==> config.mk <==
export PLATFORM = asap7
export DESIGN_NAME = noc_vc_buffer_flat
export DESIGN_NICKNAME = d
export VERILOG_FILES = /design/src/rtl/noc_vc_buffer_if.sv /design/src/rtl/noc_vc_buffer.sv /design/src/flat_wrapper.sv
export SDC_FILE = /design/constraint.sdc
export NUM_CORES = 1
export LEC_CHECK = 0
export BUFFER_PORTS_ARGS = -buffer_cell BUFx2_ASAP7_75t_R
export CORE_MARGIN = 0.75
export CORE_UTILIZATION = 45
export CORNER = TC
export DETAILED_ROUTE_END_ITERATION = 16
export PLACE_DENSITY = 0.71
export SYNTH_ARGS = -nofsm -noshare
export SYNTH_HDL_FRONTEND = slang
export SYNTH_SLANG_ARGS = --single-unit
==> constraint.sdc <==
# times in ps, capacitances in fF
create_clock -name clk -period 910 [get_ports clk]
set_input_delay 0 -clock clk [delete_from_list [all_inputs] [get_ports clk]]
set_output_delay 0 -clock clk [all_outputs]
set_load 5 [all_outputs]
==> src/rtl/noc_vc_buffer_if.sv <==
// Upstream/downstream handshake bundle for noc_vc_buffer.
// slave is the buffer's view; master is the traffic side.
interface noc_vc_buffer_if #(
  parameter int DATA_WIDTH = 64,
  parameter int NUM_VC     = 2
);
  logic                  si;
  logic [DATA_WIDTH-1:0] di;
  logic [NUM_VC-1:0]     ri;
  logic                  so;
  logic [DATA_WIDTH-1:0] dout;
  logic [NUM_VC-1:0]     ro;

  modport master (
    output si, di, ro,
    input  ri, so, dout
  );

  modport slave (
    input  si, di, ro,
    output ri, so, dout
  );
endinterface

==> src/rtl/noc_vc_buffer.sv <==
// Per-VC FIFO buffer with round-robin output arbiter.
// Define NOC_VC_BUFFER_STATS_EN for pkt_cnt/err_ovf stats.
module noc_vc_buffer #(
  parameter int DATA_WIDTH = 64,
  parameter int NUM_VC     = 2,
  parameter int DEPTH      = 2
) (
  input  logic clk,
  input  logic reset,
  output logic polarity,
  noc_vc_buffer_if.slave bus,
  output logic [NUM_VC*($clog2(DEPTH)+1)-1:0] occ,
  output logic [15:0] pkt_cnt,
  output logic        err_ovf
);
  localparam int VCW = (NUM_VC > 1) ? $clog2(NUM_VC) : 1;
  localparam int PW  = $clog2(DEPTH);
  localparam int CW  = PW + 1;

  typedef logic [VCW-1:0] vc_t;

  logic [DATA_WIDTH-1:0] mem [NUM_VC][DEPTH];
  logic [PW-1:0] wptr [NUM_VC];
  logic [PW-1:0] rptr [NUM_VC];
  logic [CW-1:0] cnt  [NUM_VC];

  vc_t vc;
  vc_t rr;
  vc_t gnt_idx;
  logic gnt_vld;
  logic [NUM_VC-1:0] ri_w;
  logic [NUM_VC-1:0] push;
  logic [NUM_VC-1:0] pop;
  logic [NUM_VC-1:0] elig;
  logic so_q;
  logic [DATA_WIDTH-1:0] dout_q;

  assign vc = bus.di[DATA_WIDTH-1 -: VCW];

  // ready comes from the registered count only
  always_comb begin
    ri_w = '0;
    push = '0;
    elig = '0;
    for (int v = 0; v < NUM_VC; v++) begin
      ri_w[v] = reset && (cnt[v] != CW'(DEPTH));
      elig[v] = (cnt[v] != '0) && bus.ro[v];
      push[v] = bus.si && (vc == vc_t'(v)) && ri_w[v];
    end
  end

  always_comb begin
    gnt_vld = 1'b0;
    gnt_idx = rr;
    pop     = '0;
    for (int i = 0; i < NUM_VC; i++) begin
      if (!gnt_vld && elig[rr + vc_t'(i)]) begin
        gnt_vld = 1'b1;
        gnt_idx = rr + vc_t'(i);
      end
    end
    if (gnt_vld) pop[gnt_idx] = 1'b1;
  end

  always_ff @(posedge clk) begin
    for (int v = 0; v < NUM_VC; v++) begin
      if (push[v]) mem[v][wptr[v]] <= bus.di;
    end
  end

  always_ff @(posedge clk or negedge reset) begin
    if (!reset) begin
      rr       <= '0;
      so_q     <= 1'b0;
      dout_q   <= '0;
      polarity <= 1'b0;
      for (int v = 0; v < NUM_VC; v++) begin
        wptr[v] <= '0;
        rptr[v] <= '0;
        cnt[v]  <= '0;
      end
    end else begin
      polarity <= ~polarity;
      so_q     <= gnt_vld;
      if (gnt_vld) begin
        dout_q <= mem[gnt_idx][rptr[gnt_idx]];
        rr     <= gnt_idx + vc_t'(1);
      end
      for (int v = 0; v < NUM_VC; v++) begin
        if (push[v]) wptr[v] <= wptr[v] + PW'(1);
        if (pop[v])  rptr[v] <= rptr[v] + PW'(1);
        if (push[v] && !pop[v])
          cnt[v] <= cnt[v] + CW'(1);
        else if (pop[v] && !push[v])
          cnt[v] <= cnt[v] - CW'(1);
      end
    end
  end

  assign bus.ri   = ri_w;
  assign bus.so   = so_q;
  assign bus.dout = dout_q;

  for (genvar g = 0; g < NUM_VC; g++) begin : g_occ
    assign occ[g*CW +: CW] = cnt[g];
  end

`ifdef NOC_VC_BUFFER_STATS_EN
  logic        accept;
  logic        drop;
  logic [15:0] pkt_q;
  logic        ovf_q;

  assign accept = |push;
  assign drop   = bus.si && !ri_w[vc];

  always_ff @(posedge clk or negedge reset) begin
    if (!reset) begin
      pkt_q <= '0;
      ovf_q <= 1'b0;
    end else begin
      if (accept) pkt_q <= pkt_q + 16'd1;
      if (drop)   ovf_q <= 1'b1;
    end
  end

  assign pkt_cnt = pkt_q;
  assign err_ovf = ovf_q;
`else
  assign pkt_cnt = '0;
  assign err_ovf = 1'b0;
`endif
endmodule

==> src/flat_wrapper.sv <==
// flat-port wrapper written by rule: the top's interface ports become plain ports
module noc_vc_buffer_flat 
#(
  parameter int DATA_WIDTH = 64,
  parameter int NUM_VC     = 2,
  parameter int DEPTH      = 2
)
  (clk, reset, polarity, occ, pkt_cnt, err_ovf, bus_si, bus_di, bus_ro, bus_ri, bus_so, bus_dout);
  noc_vc_buffer_if #(.DATA_WIDTH(DATA_WIDTH), .NUM_VC(NUM_VC)) bus_i ();
  input  logic clk;
  input  logic reset;
  output logic polarity;
  output logic [NUM_VC*($clog2(DEPTH)+1)-1:0] occ;
  output logic [15:0] pkt_cnt;
  output logic err_ovf;
  input wire logic [$bits(bus_i.si)-1:0] bus_si;
  input wire logic [$bits(bus_i.di)-1:0] bus_di;
  input wire logic [$bits(bus_i.ro)-1:0] bus_ro;
  output wire logic [$bits(bus_i.ri)-1:0] bus_ri;
  output wire logic [$bits(bus_i.so)-1:0] bus_so;
  output wire logic [$bits(bus_i.dout)-1:0] bus_dout;
  assign bus_i.si = bus_si;
  assign bus_i.di = bus_di;
  assign bus_i.ro = bus_ro;
  assign bus_ri = bus_i.ri;
  assign bus_so = bus_i.so;
  assign bus_dout = bus_i.dout;
  noc_vc_buffer #(.DATA_WIDTH(DATA_WIDTH), .NUM_VC(NUM_VC), .DEPTH(DEPTH)) u_core (.clk(clk), .reset(reset), .polarity(polarity), .bus(bus_i), .occ(occ), .pkt_cnt(pkt_cnt), .err_ovf(err_ovf));
endmodule
==> asap7_excerpts/config.mk <==
# Some lines of asap7/config.mk
# A value set with ?= is a default, which the design's own settings replace.
export DONT_USE_CELLS          = *x1p*_ASAP7* *xp*_ASAP7*
export DONT_USE_CELLS          += SDF* ICG*
export IO_PLACER_H             ?= M4
export IO_PLACER_V             ?= M5
export MIN_ROUTING_LAYER       ?= M2
export MIN_CLK_ROUTING_LAYER   ?= M4
export MAX_ROUTING_LAYER       ?= M7
==> asap7_excerpts/tech.lef <==
# Some lines of asap7/lef/asap7_tech_1x_201209.lef
LAYER M1
  TYPE ROUTING ;
  DIRECTION VERTICAL ;
  PITCH 0.036 ;
  WIDTH 0.018 ;
END M1
LAYER M2
  TYPE ROUTING ;
  DIRECTION HORIZONTAL ;
  WIDTH 0.018 ;
  PITCH 0.045 0.036 ;
END M2
LAYER M3
  TYPE ROUTING ;
  DIRECTION VERTICAL ;
  PITCH 0.036 ;
  WIDTH 0.018 ;
END M3
LAYER M4
  TYPE ROUTING ;
  DIRECTION HORIZONTAL ;
  PITCH 0.048 ;
  WIDTH 0.024 ;
END M4
LAYER M5
  TYPE ROUTING ;
  DIRECTION VERTICAL ;
  PITCH 0.048 ;
  WIDTH 0.024 ;
END M5
LAYER M6
  TYPE ROUTING ;
  DIRECTION HORIZONTAL ;
  PITCH 0.064 ;
  WIDTH 0.032 ;
END M6
LAYER M7
  TYPE ROUTING ;
  DIRECTION VERTICAL ;
  PITCH 0.064 ;
  WIDTH 0.032 ;
  TYPE ROUTING ;
  DIRECTION VERTICAL ;
END M7
# Some lines of asap7/lef/asap7sc7p5t_28_R_1x_220121a.lef
SITE asap7sc7p5t
  CLASS CORE ;
  SIZE 0.054 BY 0.270 ;
END asap7sc7p5t
==> asap7_excerpts/setRC.tcl <==
# Some lines of asap7/setRC.tcl
# Resistance in kohm and capacitance in fF, per um of wire. Final timing uses extracted values instead.
set_layer_rc -layer M2 -resistance 4.62311E-02 -capacitance 1.84542E-01
set_layer_rc -layer M3 -resistance 3.63251E-02 -capacitance 1.53955E-01
set_layer_rc -layer M4 -resistance 2.03083E-02 -capacitance 1.89434E-01
set_layer_rc -layer M5 -resistance 1.93005E-02 -capacitance 1.71593E-01
set_layer_rc -layer M6 -resistance 1.18619E-02 -capacitance 1.76146E-01
set_layer_rc -layer M7 -resistance 1.25311E-02 -capacitance 1.47030E-01
set_wire_rc -signal -resistance 3.23151E-02 -capacitance 1.73323E-01
set_wire_rc -clock -resistance 5.13971E-02 -capacitance 1.44549E-01
==> asap7_excerpts/cells.lib <==
/* Excerpt of the cell library that the flow read, with its values unchanged. It holds, for a
   selection of cell families, the type with the most instances after synthesis of the first run.
   Some cells of the worst setup path after synthesis of the first run are included. Delay tables
   are given for some arcs of that path, cut to the rows and columns near its slews and loads. Where
   several tables fit an arc's edges, the slowest sets its delay; tables that set no delay on this
   path are left out. Further tables are examples, with their first few index points only. All files
   have the units and conditions of the first. Everything else is left out. */
/* asap7/lib/NLDM/asap7sc7p5t_AO_RVT_TT_nldm_211120.lib.gz */
library (asap7sc7p5t_AO_RVT_TT_nldm_211120) {
  delay_model : table_lookup;
  capacitive_load_unit (1,ff);
  leakage_power_unit : "1pW";
  time_unit : "1ps";
  voltage_unit : "1V";
  nom_temperature : 25;
  nom_voltage : 0.7;
  operating_conditions (PVT_0P7V_25C) {
    process : 1;
    temperature : 25;
    voltage : 0.7;
  }
  lu_table_template (delay_template_7x7_x1) {
    variable_1 : input_net_transition;
    variable_2 : total_output_net_capacitance;
  }
  power_lut_template (power_template_7x7_x1) {
    variable_1 : input_transition_time;
    variable_2 : total_output_net_capacitance;
  }
  cell (AO21x1_ASAP7_75t_R) {
    area : 0.08748;
    leakage_power () {
      value : 121.333;
    }
    pin (Y) {
      direction : output;
      function : "(A1 * A2) + (B)";
      max_capacitance : 46.08;
      internal_power () {
        related_pin : "B";
        when : "(!A1 * !A2)";
        rise_power (power_template_7x7_x1) {
          index_1 ("5, 10");
          index_2 ("0.72, 1.44");
          values ( \
            "0.101072, 0.105126", \
            "0.096912, 0.100737" \
          );
        }
      }
    }
    pin (A1) {
      direction : input;
      capacitance : 0.556025;
    }
    pin (A2) {
      direction : input;
      capacitance : 0.57002;
    }
    pin (B) {
      direction : input;
      capacitance : 0.570737;
    }
  }
  cell (AOI22x1_ASAP7_75t_R) {
    area : 0.1458;
    pin (Y) {
      direction : output;
      function : "(!A1 * !B1) + (!A1 * !B2) + (!A2 * !B1) + (!A2 * !B2)";
      max_capacitance : 46.08;
      timing () {
        related_pin : "B1";
        timing_sense : negative_unate;
        timing_type : combinational;
        when : "(!A1 * A2 * B2)";
        cell_rise (delay_template_7x7_x1) {
          index_1 ("10, 20");
          index_2 ("5.76, 11.52, 23.04");
          values ( \
            "33.6163, 55.8895, 100.389", \
            "36.3666, 58.6701, 103.122" \
          );
        }
      }
    }
    pin (A1) {
      direction : input;
      capacitance : 1.07125;
    }
    pin (A2) {
      direction : input;
      capacitance : 1.20547;
    }
    pin (B1) {
      direction : input;
      capacitance : 0.977455;
    }
    pin (B2) {
      direction : input;
      capacitance : 1.12135;
    }
  }
}
/* asap7/lib/NLDM/asap7sc7p5t_INVBUF_RVT_TT_nldm_220122.lib.gz */
library (asap7sc7p5t_INVBUF_RVT_TT_nldm_211120) {
  lu_table_template (delay_template_7x7_x1) {
    variable_1 : input_net_transition;
    variable_2 : total_output_net_capacitance;
  }
  cell (BUFx3_ASAP7_75t_R) {
    area : 0.08748;
    pin (Y) {
      direction : output;
      function : "A";
      max_capacitance : 92.16;
      timing () {
        related_pin : "A";
        timing_sense : positive_unate;
        timing_type : combinational;
        cell_rise (delay_template_7x7_x1) {
          index_1 ("40, 80, 160");
          index_2 ("1.44, 2.88, 5.76, 11.52");
          values ( \
            "25.6271, 28.069, 32.3295, 40.228", \
            "32.6833, 35.2581, 39.5581, 47.4627", \
            "41.9449, 44.8229, 49.3642, 57.2867" \
          );
        }
        cell_fall (delay_template_7x7_x1) {
          index_1 ("20, 40");
          index_2 ("5.76, 11.52");
          values ( \
            "27.9728, 34.4761", \
            "34.4179, 41.1153" \
          );
        }
      }
    }
    pin (A) {
      direction : input;
      capacitance : 0.62959;
    }
  }
  cell (INVx1_ASAP7_75t_R) {
    area : 0.04374;
    leakage_power () {
      value : 51.1588;
    }
    pin (Y) {
      direction : output;
      function : "!A";
      max_capacitance : 46.08;
    }
    pin (A) {
      direction : input;
      capacitance : 0.619928;
    }
  }
}
/* asap7/lib/NLDM/asap7sc7p5t_SEQ_RVT_TT_nldm_220123.lib */
library (asap7sc7p5t_SEQ_RVT_TT_nldm_220123) {
  lu_table_template (delay_template_7x7) {
    variable_1 : input_net_transition;
    variable_2 : total_output_net_capacitance;
  }
  power_lut_template (passive_power_template_7x1) {
    variable_1 : input_transition_time;
  }
  cell (DFFASRHQNx1_ASAP7_75t_R) {
    area : 0.37908;
    pin (QN) {
      direction : output;
      function : "IQN";
      max_capacitance : 46.08;
      timing () {
        related_pin : "CLK";
        timing_sense : non_unate;
        timing_type : rising_edge;
        cell_fall (delay_template_7x7) {
          index_1 ("5, 10");
          index_2 ("1.44, 2.88, 5.76");
          values ( \
            "58.133, 67.2161, 80.6453", \
            "59.8579, 68.9454, 82.3745" \
          );
        }
      }
    }
    pin (CLK) {
      direction : input;
      capacitance : 0.462899;
    }
    pin (D) {
      direction : input;
      capacitance : 0.561679;
    }
    pin (RESETN) {
      direction : input;
      capacitance : 0.73979;
    }
    pin (SETN) {
      direction : input;
      capacitance : 1.07945;
    }
    ff (IQN,IQNN) {
      clear : "!SETN";
      clocked_on : "CLK";
      next_state : "!D";
      preset : "!RESETN";
    }
  }
  cell (DFFHQNx1_ASAP7_75t_R) {
    area : 0.2916;
    leakage_power () {
      value : 229.737;
    }
    pin (QN) {
      direction : output;
      function : "IQN";
      max_capacitance : 46.08;
    }
    pin (CLK) {
      direction : input;
      capacitance : 0.474736;
      internal_power () {
        when : "(!D * !QN)";
        fall_power (passive_power_template_7x1) {
          index_1 ("5, 10, 20");
          values ( \
            "0.573837, 0.570405, 0.564506" \
          );
        }
      }
    }
    pin (D) {
      direction : input;
      capacitance : 0.558822;
    }
    ff (IQN,IQNN) {
      clocked_on : "CLK";
      next_state : "!D";
    }
  }
}
/* asap7/lib/NLDM/asap7sc7p5t_SIMPLE_RVT_TT_nldm_211120.lib.gz */
library (asap7sc7p5t_SIMPLE_RVT_TT_nldm_211120) {
  lu_table_template (delay_template_7x7_x1) {
    variable_1 : input_net_transition;
    variable_2 : total_output_net_capacitance;
  }
  cell (NAND2x1_ASAP7_75t_R) {
    area : 0.08748;
    pin (Y) {
      direction : output;
      function : "(!A) + (!B)";
      max_capacitance : 46.08;
      timing () {
        related_pin : "A";
        timing_sense : negative_unate;
        timing_type : combinational;
        cell_rise (delay_template_7x7_x1) {
          index_1 ("40, 80");
          index_2 ("0.72, 1.44, 2.88, 5.76");
          values ( \
            "21.3315, 25.3203, 32.1452, 43.7216", \
            "29.1912, 34.8475, 43.9521, 58.3469" \
          );
        }
      }
    }
    pin (A) {
      direction : input;
      capacitance : 0.990183;
    }
    pin (B) {
      direction : input;
      capacitance : 0.990331;
    }
  }
  cell (NOR2x1_ASAP7_75t_R) {
    area : 0.08748;
    leakage_power () {
      value : 82.0628;
    }
    pin (Y) {
      direction : output;
      function : "(!A * !B)";
      max_capacitance : 46.08;
    }
    pin (A) {
      direction : input;
      capacitance : 1.00136;
    }
    pin (B) {
      direction : input;
      capacitance : 1.01718;
    }
  }
}
Word level (Yosys, flattened, before mapping). Memories as Yosys holds them, arrays and structs flattened. Cells that the tools add are included.

Memories: 1. Bits of input ports: 69. Memory bits (writable): 256. Bits in registers: 75.

Bitwise gates (word level): 6. Add/sub/neg operators: 10. Multiplexer cells: 31. Equal/unequal tests: 2. $lt $le $gt $ge: 10. Reduce and logical (&&, ||, !) cells: 26.

Memory list: u_core.mem (depth 2, bits a word 128, rd ports 1, clocked after Yosys merged registers in 0, write ports 1, line noc_vc_buffer.sv:22) `logic [DATA_WIDTH-1:0] mem [NUM_VC][DEPTH];`.

Operator list (count): $mux W128 (4); $mux W64 (5); $demux W64 S1 (2); $reduce_or A128 Y1 (1); $logic_and A1 B1 Y1 (16); $mux W1 (14); $mux W2 (5); $ge A2 B2 Y1 const B (4); $not A1 Y2 (4); $reduce_bool A2 Y1 (4); $add A1 B1 Y1 const B (6); $lt A1 B2 Y1 const B (3); $logic_not A1 Y1 (5); $add A2 B1 Y2 const B (2); $lt A2 B1 Y1 const B (2); $ne A2 B2 Y1 const B (2); $sub A2 B1 Y2 const B (2); $not A1 Y1 (2); $demux W1 S1 (1); $ge A1 B1 Y1 const B (1).

Logic depth before layout (Yosys ltp). Gate-level depths: netlist of the first run.

Word-level depth: 16. Gate-level depth with buffers: 9. Gate-level depth less buffers: 5.

Worst setup path after synthesis of the first run. Ideal clock, no wire load.

Path type: register -> register. Start point: reg u_core.cnt (netlist bit u_core.occ[3]). End point: reg u_core.dout_q[24], in the netlist u_core.bus.dout[24]. Path slack: 609.2 ps. Cell stages (with the launch flop): 8. Arrival time: 281.8 ps. Period minus slack after synthesis: 300.8 ps. Data required time: 891.0 ps. Buffers on the path: 2. Path through: DFFASRHQNx1 -> NAND2x1 -> AOI211x1 -> BUFx3 -> AOI22x1 -> BUFx3 -> AO221x1 -> AO31x2.

Word-level cells in the longest chain between the ends: 16.

Ends and longest elaborated chain: start, declared (line noc_vc_buffer.sv:25) `logic [CW-1:0] cnt [NUM_VC];`; start signal, assigned by index (line noc_vc_buffer.sv:93) `cnt[v] <= cnt[v] + CW'(1);`; start signal, assigned by index (line noc_vc_buffer.sv:95) `cnt[v] <= cnt[v] - CW'(1);`; $reduce_bool A2 Y1 * (line noc_vc_buffer.sv:47) `elig[v] = (cnt[v] != '0) && bus.ro[v];`; $logic_and A1 B1 Y1 * (line noc_vc_buffer.sv:47); $mux W1 (not written as such) (2 in a row) (line noc_vc_buffer.sv:57) `if (!gnt_vld && elig[rr + vc_t'(i)]) begin`; $mux W1 (line noc_vc_buffer.sv:57); $logic_not A1 Y1 (line noc_vc_buffer.sv:57); $logic_and A1 B1 Y1 (line noc_vc_buffer.sv:57); $mux W1 (line noc_vc_buffer.sv:57); $not A1 Y2 (not written as such) (line noc_vc_buffer.sv:86) `dout_q <= mem[gnt_idx][rptr[gnt_idx]];`; $mux W1 (not written as such) (3 in a row) (line noc_vc_buffer.sv:86); $not A1 Y2 (not written as such) (line noc_vc_buffer.sv:86); $mux W64 (not written as such) (3 in a row) (line noc_vc_buffer.sv:86); end signal, assigned (line noc_vc_buffer.sv:86); end, declared (line noc_vc_buffer.sv:36) `logic [DATA_WIDTH-1:0] dout_q;`.

Mark *: on every way between the ends. The rest lies on a longest branch, timed or not. The select of a mux whose other input is x is not followed. A chain may end at the register's enable or synchronous reset.

Worst setup path after layout of the first run. Ends and elaborated chain as after synthesis.

Use of the excerpt's cells after synthesis of the first run.
Cells by type: AO21x1 (count 321, area of all instances 28.081 um2); NOR2x1 (count 257, area of all instances 22.482 um2); DFFHQNx1 (count 256, area of all instances 74.650 um2); INVx1 (count 208, area of all instances 9.098 um2); DFFASRHQNx1 (count 75, area of all instances 28.431 um2); NAND2x1 (count 65, area of all instances 5.686 um2); BUFx3 (count 44, area of all instances 3.849 um2); AOI22x1 (count 1, area of all instances 0.146 um2); types not in the excerpt (20) (count 485, area of all instances 64.837 um2); total (count 1712, area of all instances 237.260 um2).

Worst setup path after synthesis of the first run, arc by arc. Ideal clock, no wire load.

Path type: register -> register. Launch clock arrival: 0.0 ps.

Arc by arc: DFFASRHQNx1 (pins CLK to QN, transitions rise to fall, slew at the input 0.0 ps, fanout 7, load 4.61 fF, cell delay 73.5 ps, output arrival 73.5 ps); NAND2x1 (pins A to Y, transitions fall to rise, slew at the input 49.1 ps, fanout 4, load 2.32 fF, cell delay 32.0 ps, output arrival 105.5 ps); AOI211x1 (pins A2 to Y, transitions rise to fall, slew at the input 35.5 ps, fanout 1, load 0.63 fF, cell delay 23.3 ps, output arrival 128.8 ps); BUFx3 (pins A to Y, transitions fall to fall, slew at the input 24.9 ps, fanout 10, load 6.44 fF, cell delay 30.3 ps, output arrival 159.2 ps); AOI22x1 (pins B1 to Y, transitions fall to rise, slew at the input 19.2 ps, fanout 10, load 5.85 fF, cell delay 36.5 ps, output arrival 195.6 ps); BUFx3 (pins A to Y, transitions rise to rise, slew at the input 60.9 ps, fanout 10, load 5.18 fF, cell delay 35.2 ps, output arrival 230.9 ps); AO221x1 (pins B1 to Y, transitions rise to rise, slew at the input 20.7 ps, fanout 1, load 1.03 fF, cell delay 29.5 ps, output arrival 260.4 ps); AO31x2 (pins A2 to Y, transitions rise to rise, slew at the input 16.2 ps, fanout 1, load 0.56 fF, cell delay 21.4 ps, output arrival 281.8 ps).

Arrival time: 281.8 ps. Data required time: 891.0 ps. Path slack: 609.2 ps.

==> flow_summary.yaml, run 1 <==
outcome:
  outcome: "completed"
placed_design:
  io_buffers: 140
  gp_congestion: 0.5672
  dp.cells: 1951
  hpwl_um: 2927
floorplanning:
  ios: 158
  start_util: 0.4558
  die_area_sq_um: 598.3
  core_sq_um: 520.5
  row_count: 84
  die_h_um: 24.46
  die_w_um: 24.46
sta:
  drv_slew: 0
  tightest_slew_ps: 274.1
  max_freq_mhz: 1917
  final_hold_viol_count: 0
  rsz0062_at_grt: "no"
  post-route-period-util: 0.5734
  finalSetupViolations: 0
  relSlewSlack: 0.1433
  period_minus_slack_ps: 521.8
  tns_ps: 0
  clock_skew_ps: 8.394
cells_and_area:
  nNetsFinal: 2199
  multi_input_area_sq_um: 110.1
  area_delta_synth_final_pct: 15.68
  ff_latch_area_sq_um: 103.1
  drive_above_1_share: 0.3156
  fin_cells: 2310
  diodes: 0
  final_common_cell: "BUFx2"
  nFillCells: 2697
  final_cell_mix: "468 x BUFx2, 318 x AO21x1, 257 x NOR2x1"
clock_tree:
  root_buffer: "BUFx8"
  path_clk_slew_ps: 28
  cts_buffer_depth: 3
  h-tree-depth: 1
  worstSkewPairLatency_ps: 90
  postCtsSetupBuffers: 0
  cts_hold_buffers: 324
  cts_tree: "done"
  cts_buffers: 18
  cts_resized: 0
  cts.sinks: 331
synth:
  synth_seq_cells: 331
  syn_inst: 1712
  syn_avg_cell_area_sq_um: 0.1386
  synth_area_leaders: "DFFHQNx1 31%, DFFASRHQNx1 12%, AO21x1 12%"
  ys_seq_area_frac: 0.4345
  ys_types: 28
  yosys.area.top_type: "DFFHQNx1"
  synth_warnings: 1
  syn_area_sq_um: 237.3
  synth.top_cell.area_share: 0.3146
pwr:
  ir_drop_mv: 2.868
  power.share.clock: 0.123
  power.total_mw: 2.545
  p_switching_uw: 952.2
  comb_power_share: 0.497
  internal_power_mw: 1.593
  seqPwrFrac: 0.380
  switching_share: 0.3741
  power.leakage_nw: 195.2
  p_per_area_nw_per_um2: 9275
setup_path:
  critPathMaxFanout: 63
  crit_type: "reg2reg"
  critPathRequiredTime_ps: 976
  worstPathArrival_ps: 587
  worstSetupStartpointType: "flop"
  critPathCaptureType: "flop"
  crit_slowest_cell: "AOI22x1"
  crit_path_cell_trace: "NAND2x1 > AOI211x1 > BUFx6f > AOI22x1 > BUFx3 > AO221x1 > AO31x2"
  max_stage_delay_ps: 104
grt:
  groute.usage.overall: 0.1064
  grt_pass1_wl_um: 8198
  grt_pass1_vias: 15860
  grt_max_degree: 103
  grt_overflow: 0
run:
  drv_cap: 0
routing:
  drt_pass1_iterations: 5
  drtIter0Drc: 401
  drc: 0
  finalWirelength_um: 5333
  num_vias: 17220
  wl_per_cell_um: 2.309
  ant_nets: 0
  vias_per_cell: 7.455
min_path:
  hp-class: "in2reg"
[Yosys cell counts]
cell type      n
XNOR2x2        9
NAND2x1       65
AOI211x1       1
TIEHIx1        1
AO31x2        61
AOI22x1        1
AO21x1       321
BUFx3         44
BUFx6f        15
INVx1        208
TIELOx1        1
NOR2x1       257
OR3x1          4
OAI21x1        3
OA222x2        3
DFFHQNx1     256
OA211x2       65
BUFx2        108
OA21x2         5
AND2x2         7
INVx2          2
BUFx4f         8
AO22x1         3
AO221x1       63
DFFASRHQNx1   75
AO211x2        1
AOI221x1      61
AND3x1        64
[cell type report]
cell class | count | area share
Multi-Input combinational cell | 994 | 0.4012
Sequential cell | 331 | 0.3756
Timing Repair Buffer | 483 | 0.1300
Inverter | 210 | 0.03379
Clock buffer | 27 | 0.02545
Tap cell | 168 | 0.01785
Tie cell | 92 | 0.01466
Clock inverter | 5 | 0.001434
[critical path, delay by kind of cell (launching register included)]
family / cells / cell delay [ps]
compound gates: 4 / 210
flops: 1 / 84
simple gates: 1 / 36
buf+inv: 2 / 152
[power by group through the flow]
stage | Clock (mW) | Sequential (mW) | Combinational (mW)
3_5_place_dp | 0 | 0.982 | 1.19
2_1_floorplan | 0 | 0.969 | 1.08
5_1_grt | 0.326 | 0.980 | 1.32
3_3_place_gp | 0 | 0.980 | 1.18
6_report | 0.312 | 0.967 | 1.27
4_1_cts | 0.313 | 0.969 | 1.26
[worst paths after layout]
path / from / endpoint / slack [ps] / cells after the start
setup / recovery: u_core.occ[3]$_DFFE_PN0P_ / u_core.bus.dout[24]$_DFFE_PN0P_ / 388 / 7
hold / removal: bus_di[28] / u_core.mem[1][92]$_DFFE_PP_ / 0.1 / 6
setup reg to reg: u_core.occ[3]$_DFFE_PN0P_ / u_core.bus.dout[24]$_DFFE_PN0P_ / 388 / 7
hold reg to reg: u_core.polarity$_DFF_PN0_ / u_core.polarity$_DFF_PN0_ / 48 / 0
max in group asynchronous: reset / u_core.bus.dout[24]$_DFFE_PN0P_ / 841 / 5
min in group asynchronous: reset / u_core.rr$_DFFE_PN0P_ / 6 / 5
[kinds of logic after synthesis]
family                    after synthesis  share of synthesized area
and+or+nand+nor                       397                     0.1464
other                                   2                  0.0003687
DFF                                   331                     0.4345
buffers and inverters                 385                     0.1014
AOI/OAI and AO/OA                     588                     0.3113
xor gates and xnor gates                9                   0.006084
[through the flow]
stage | utilization | setup WS (ps) | hold WS [ps] | cell area [sq um]
floorplan | - | 609.2 | -21.16 | 241.2
global placement | 0.4673 | 417.9 | 20.42 | 243.2
detailed placement | 0.4673 | 408.7 | 20.23 | 243.2
CTS | 0.5269 | 402.8 | 0.1625 | 274.2
global route | 0.5273 | 377.0 | 0.1524 | 274.5
finish | 0.5273 | 388.2 | 0.1344 | 274.5
[flip-flops by register name, indices dropped and copies added (netlist names)]
signal,flops
u_core.rptr,2
u_core.mem,256
u_core.rr,1
u_core.polarity,1
u_core.bus.dout,64
u_core.wptr,2
u_core.occ,4
u_core.bus.so,1
[metal layers]
layer	share of wire	GRT usage	routed length (um)
M6	0	0	0
M7	0	0	0
M4	0.11	0.02403	582
M2	0.36	0.2383	1936
M5	0.024	0.01765	130
M3	0.50	0.2334	2684
Power figures use the tool's default switching activity.
==> run 2, diff against run 1 <==
clock period = 530 ps   (was 910 ps; I/O delays follow)
==> flow_summary.yaml, run 2 (synthesis gave the netlist of run 1 again) <==
outcome:
  outcome: "completed"
clock_tree:
  root_buffer: "BUFx8"
  path_clk_slew_ps: 24
  cts.sinks: 331
  cts_buffers: 19
  cts_buffer_depth: 3
  h-tree-depth: 1
  cts_tree: "done"
  worstSkewPairLatency_ps: 92
setup_path:
  crit_start: "u_core.occ[1]$_DFFE_PN0P_"
  critPathMaxFanout: 52
  reg2reg_from: "u_core.occ[1]$_DFFE_PN0P_"
  cp-endpoint: "u_core.bus.dout[5]$_DFFE_PN0P_"
  timing.rr.end: "u_core.bus.dout[5]$_DFFE_PN0P_"
  critPathCaptureType: "flop"
  worstSetupStartpointType: "flop"
  crit_type: "reg2reg"
  reg2reg_setup_slack_ps: 73
  critPathRequiredTime_ps: 596
  rr_worst_depth: 6
  worstPathArrival_ps: 523
grt:
  grt_pass1_vias: 16010
  grt_pass1_wl_um: 8280
  grt_overflow: 0
  groute.usage.overall: 0.1082
  grt_max_degree: 65
min_path:
  hp-class: "in2reg"
cells_and_area:
  nFillCells: 2681
  area_delta_synth_final_pct: 17.09
  diodes: 0
  final_common_cell: "BUFx2"
  final_util: 0.5337
  final_cell_mix: "470 x BUFx2, 318 x AO21x1, 257 x NOR2x1"
  nNetsFinal: 2216
  drive_above_1_share: 0.3210
  largest_reg_flops: 256
sta:
  max_freq_mhz: 2186
  relSlewSlack: 0.2069
  tightest_slew_ps: 253.8
  clock_skew_ps: 9.477
  tns_ps: 0
  post-route-period-util: 0.8630
  drv_slew: 0
  period_minus_slack_ps: 457.4
  final_hold_viol_count: 0
  finalSetupViolations: 0
  rsz0062_at_grt: "no"
routing:
  drtIter0Drc: 499
  vias_per_cell: 7.395
  ant_nets: 0
  drt_pass1_iterations: 4
  drc: 0
  num_vias: 17210
  wl_per_cell_um: 2.327
  finalWirelength_um: 5416
floorplanning:
  die_w_um: 24.46
  die_h_um: 24.46
  core_sq_um: 520.5
  ios: 158
  die_area_sq_um: 598.3
  row_count: 84
  start_util: 0.4558
pwr:
  ir_drop_mv: 5.853
  power.total_mw: 4.461
  power.leakage_nw: 201.3
  p_per_area_nw_per_um2: 16060
placed_design:
  gp_congestion: 0.5431
  io_buffers: 140
  hpwl_um: 3123
run:
  drv_cap: 0
run 2: through the flow:
step | setup WS, ps | cells | cell area, sq um | hold slack (ps)
2_1_floorplan | 229.2 | 1802 | 241.2 | -21.16
3_3_place_gp | 109.6 | 1964 | 245.0 | 21.16
3_5_place_dp | 99.83 | 1964 | 245.0 | 21.07
4_1_cts | 97.93 | 2326 | 277.7 | 0.3318
5_1_grt | 79.77 | 2327 | 277.8 | 0.4613
6_report | 72.61 | 2327 | 277.8 | 0.009805
run 2: what timing repair did:
action | CTS | global route
setup buffers | 0 | 0
hold endpoints to repair | 290 | 1
resized for setup | 0 | 0
hold buffers | 329 | 1
run 2: final cells by class:
| cell class | instances | area, sq um | share of cell area |
|---|---|---|---|
| Clock inverter | 3 | 0.2916 | 0.001050 |
| Inverter | 210 | 9.273 | 0.03338 |
| Multi-Input combinational cell | 994 | 110.1 | 0.3963 |
| Tie cell | 92 | 4.024 | 0.01449 |
| Timing Repair Buffer | 499 | 37.63 | 0.1355 |
| Tap cell | 168 | 4.899 | 0.01763 |
| Clock buffer | 30 | 8.500 | 0.03060 |
| Sequential cell | 331 | 103.1 | 0.3711 |
run 2: routing by layer:
metal,up-vias,global-route usage,wire (um)
M1,6582,-,-
M2,9418,0.2473,1964
M3,1062,0.2388,2751
M4,146,0.01552,561
M5,0,0.01983,138
M6,0,0,0
M7,-,0,0
run 2: power by group:
group	switching (mW)	leakage [nW]	internal, mW	total (mW)
Sequential	0.264	71.8	1.41	1.67
Clock	0.263	13.6	0.344	0.606
Combinational	1.12	116	1.06	2.18
Total	1.65	201	2.81	4.46
run 2: critical path, cell delays in order (launching register included):
cell         delay (ps)
DFFASRHQNx1          88
NAND2x1              29
AO221x2              70
AO21x2               91
BUFx6f               46
AO221x1              50
AO31x2               22
run 2: how the worst min path moves through the flow:
stage                from                              to  slack (ps)  cells after the start
6_report       bus_di[62]     u_core.mem[0][62]$_DFFE_PP_        0.01                      6
5_1_grt         bus_di[8]      u_core.mem[0][8]$_DFFE_PP_         0.5                      6
4_1_cts         bus_di[8]      u_core.mem[1][8]$_DFFE_PP_         0.3                      6
3_5_place_dp        reset  u_core.bus.dout[1]$_DFFE_PN0P_          21                      1
3_3_place_gp        reset  u_core.bus.dout[1]$_DFFE_PN0P_          21                      1
2_1_floorplan       reset  u_core.bus.dout[0]$_DFFE_PN0P_         -21                      0
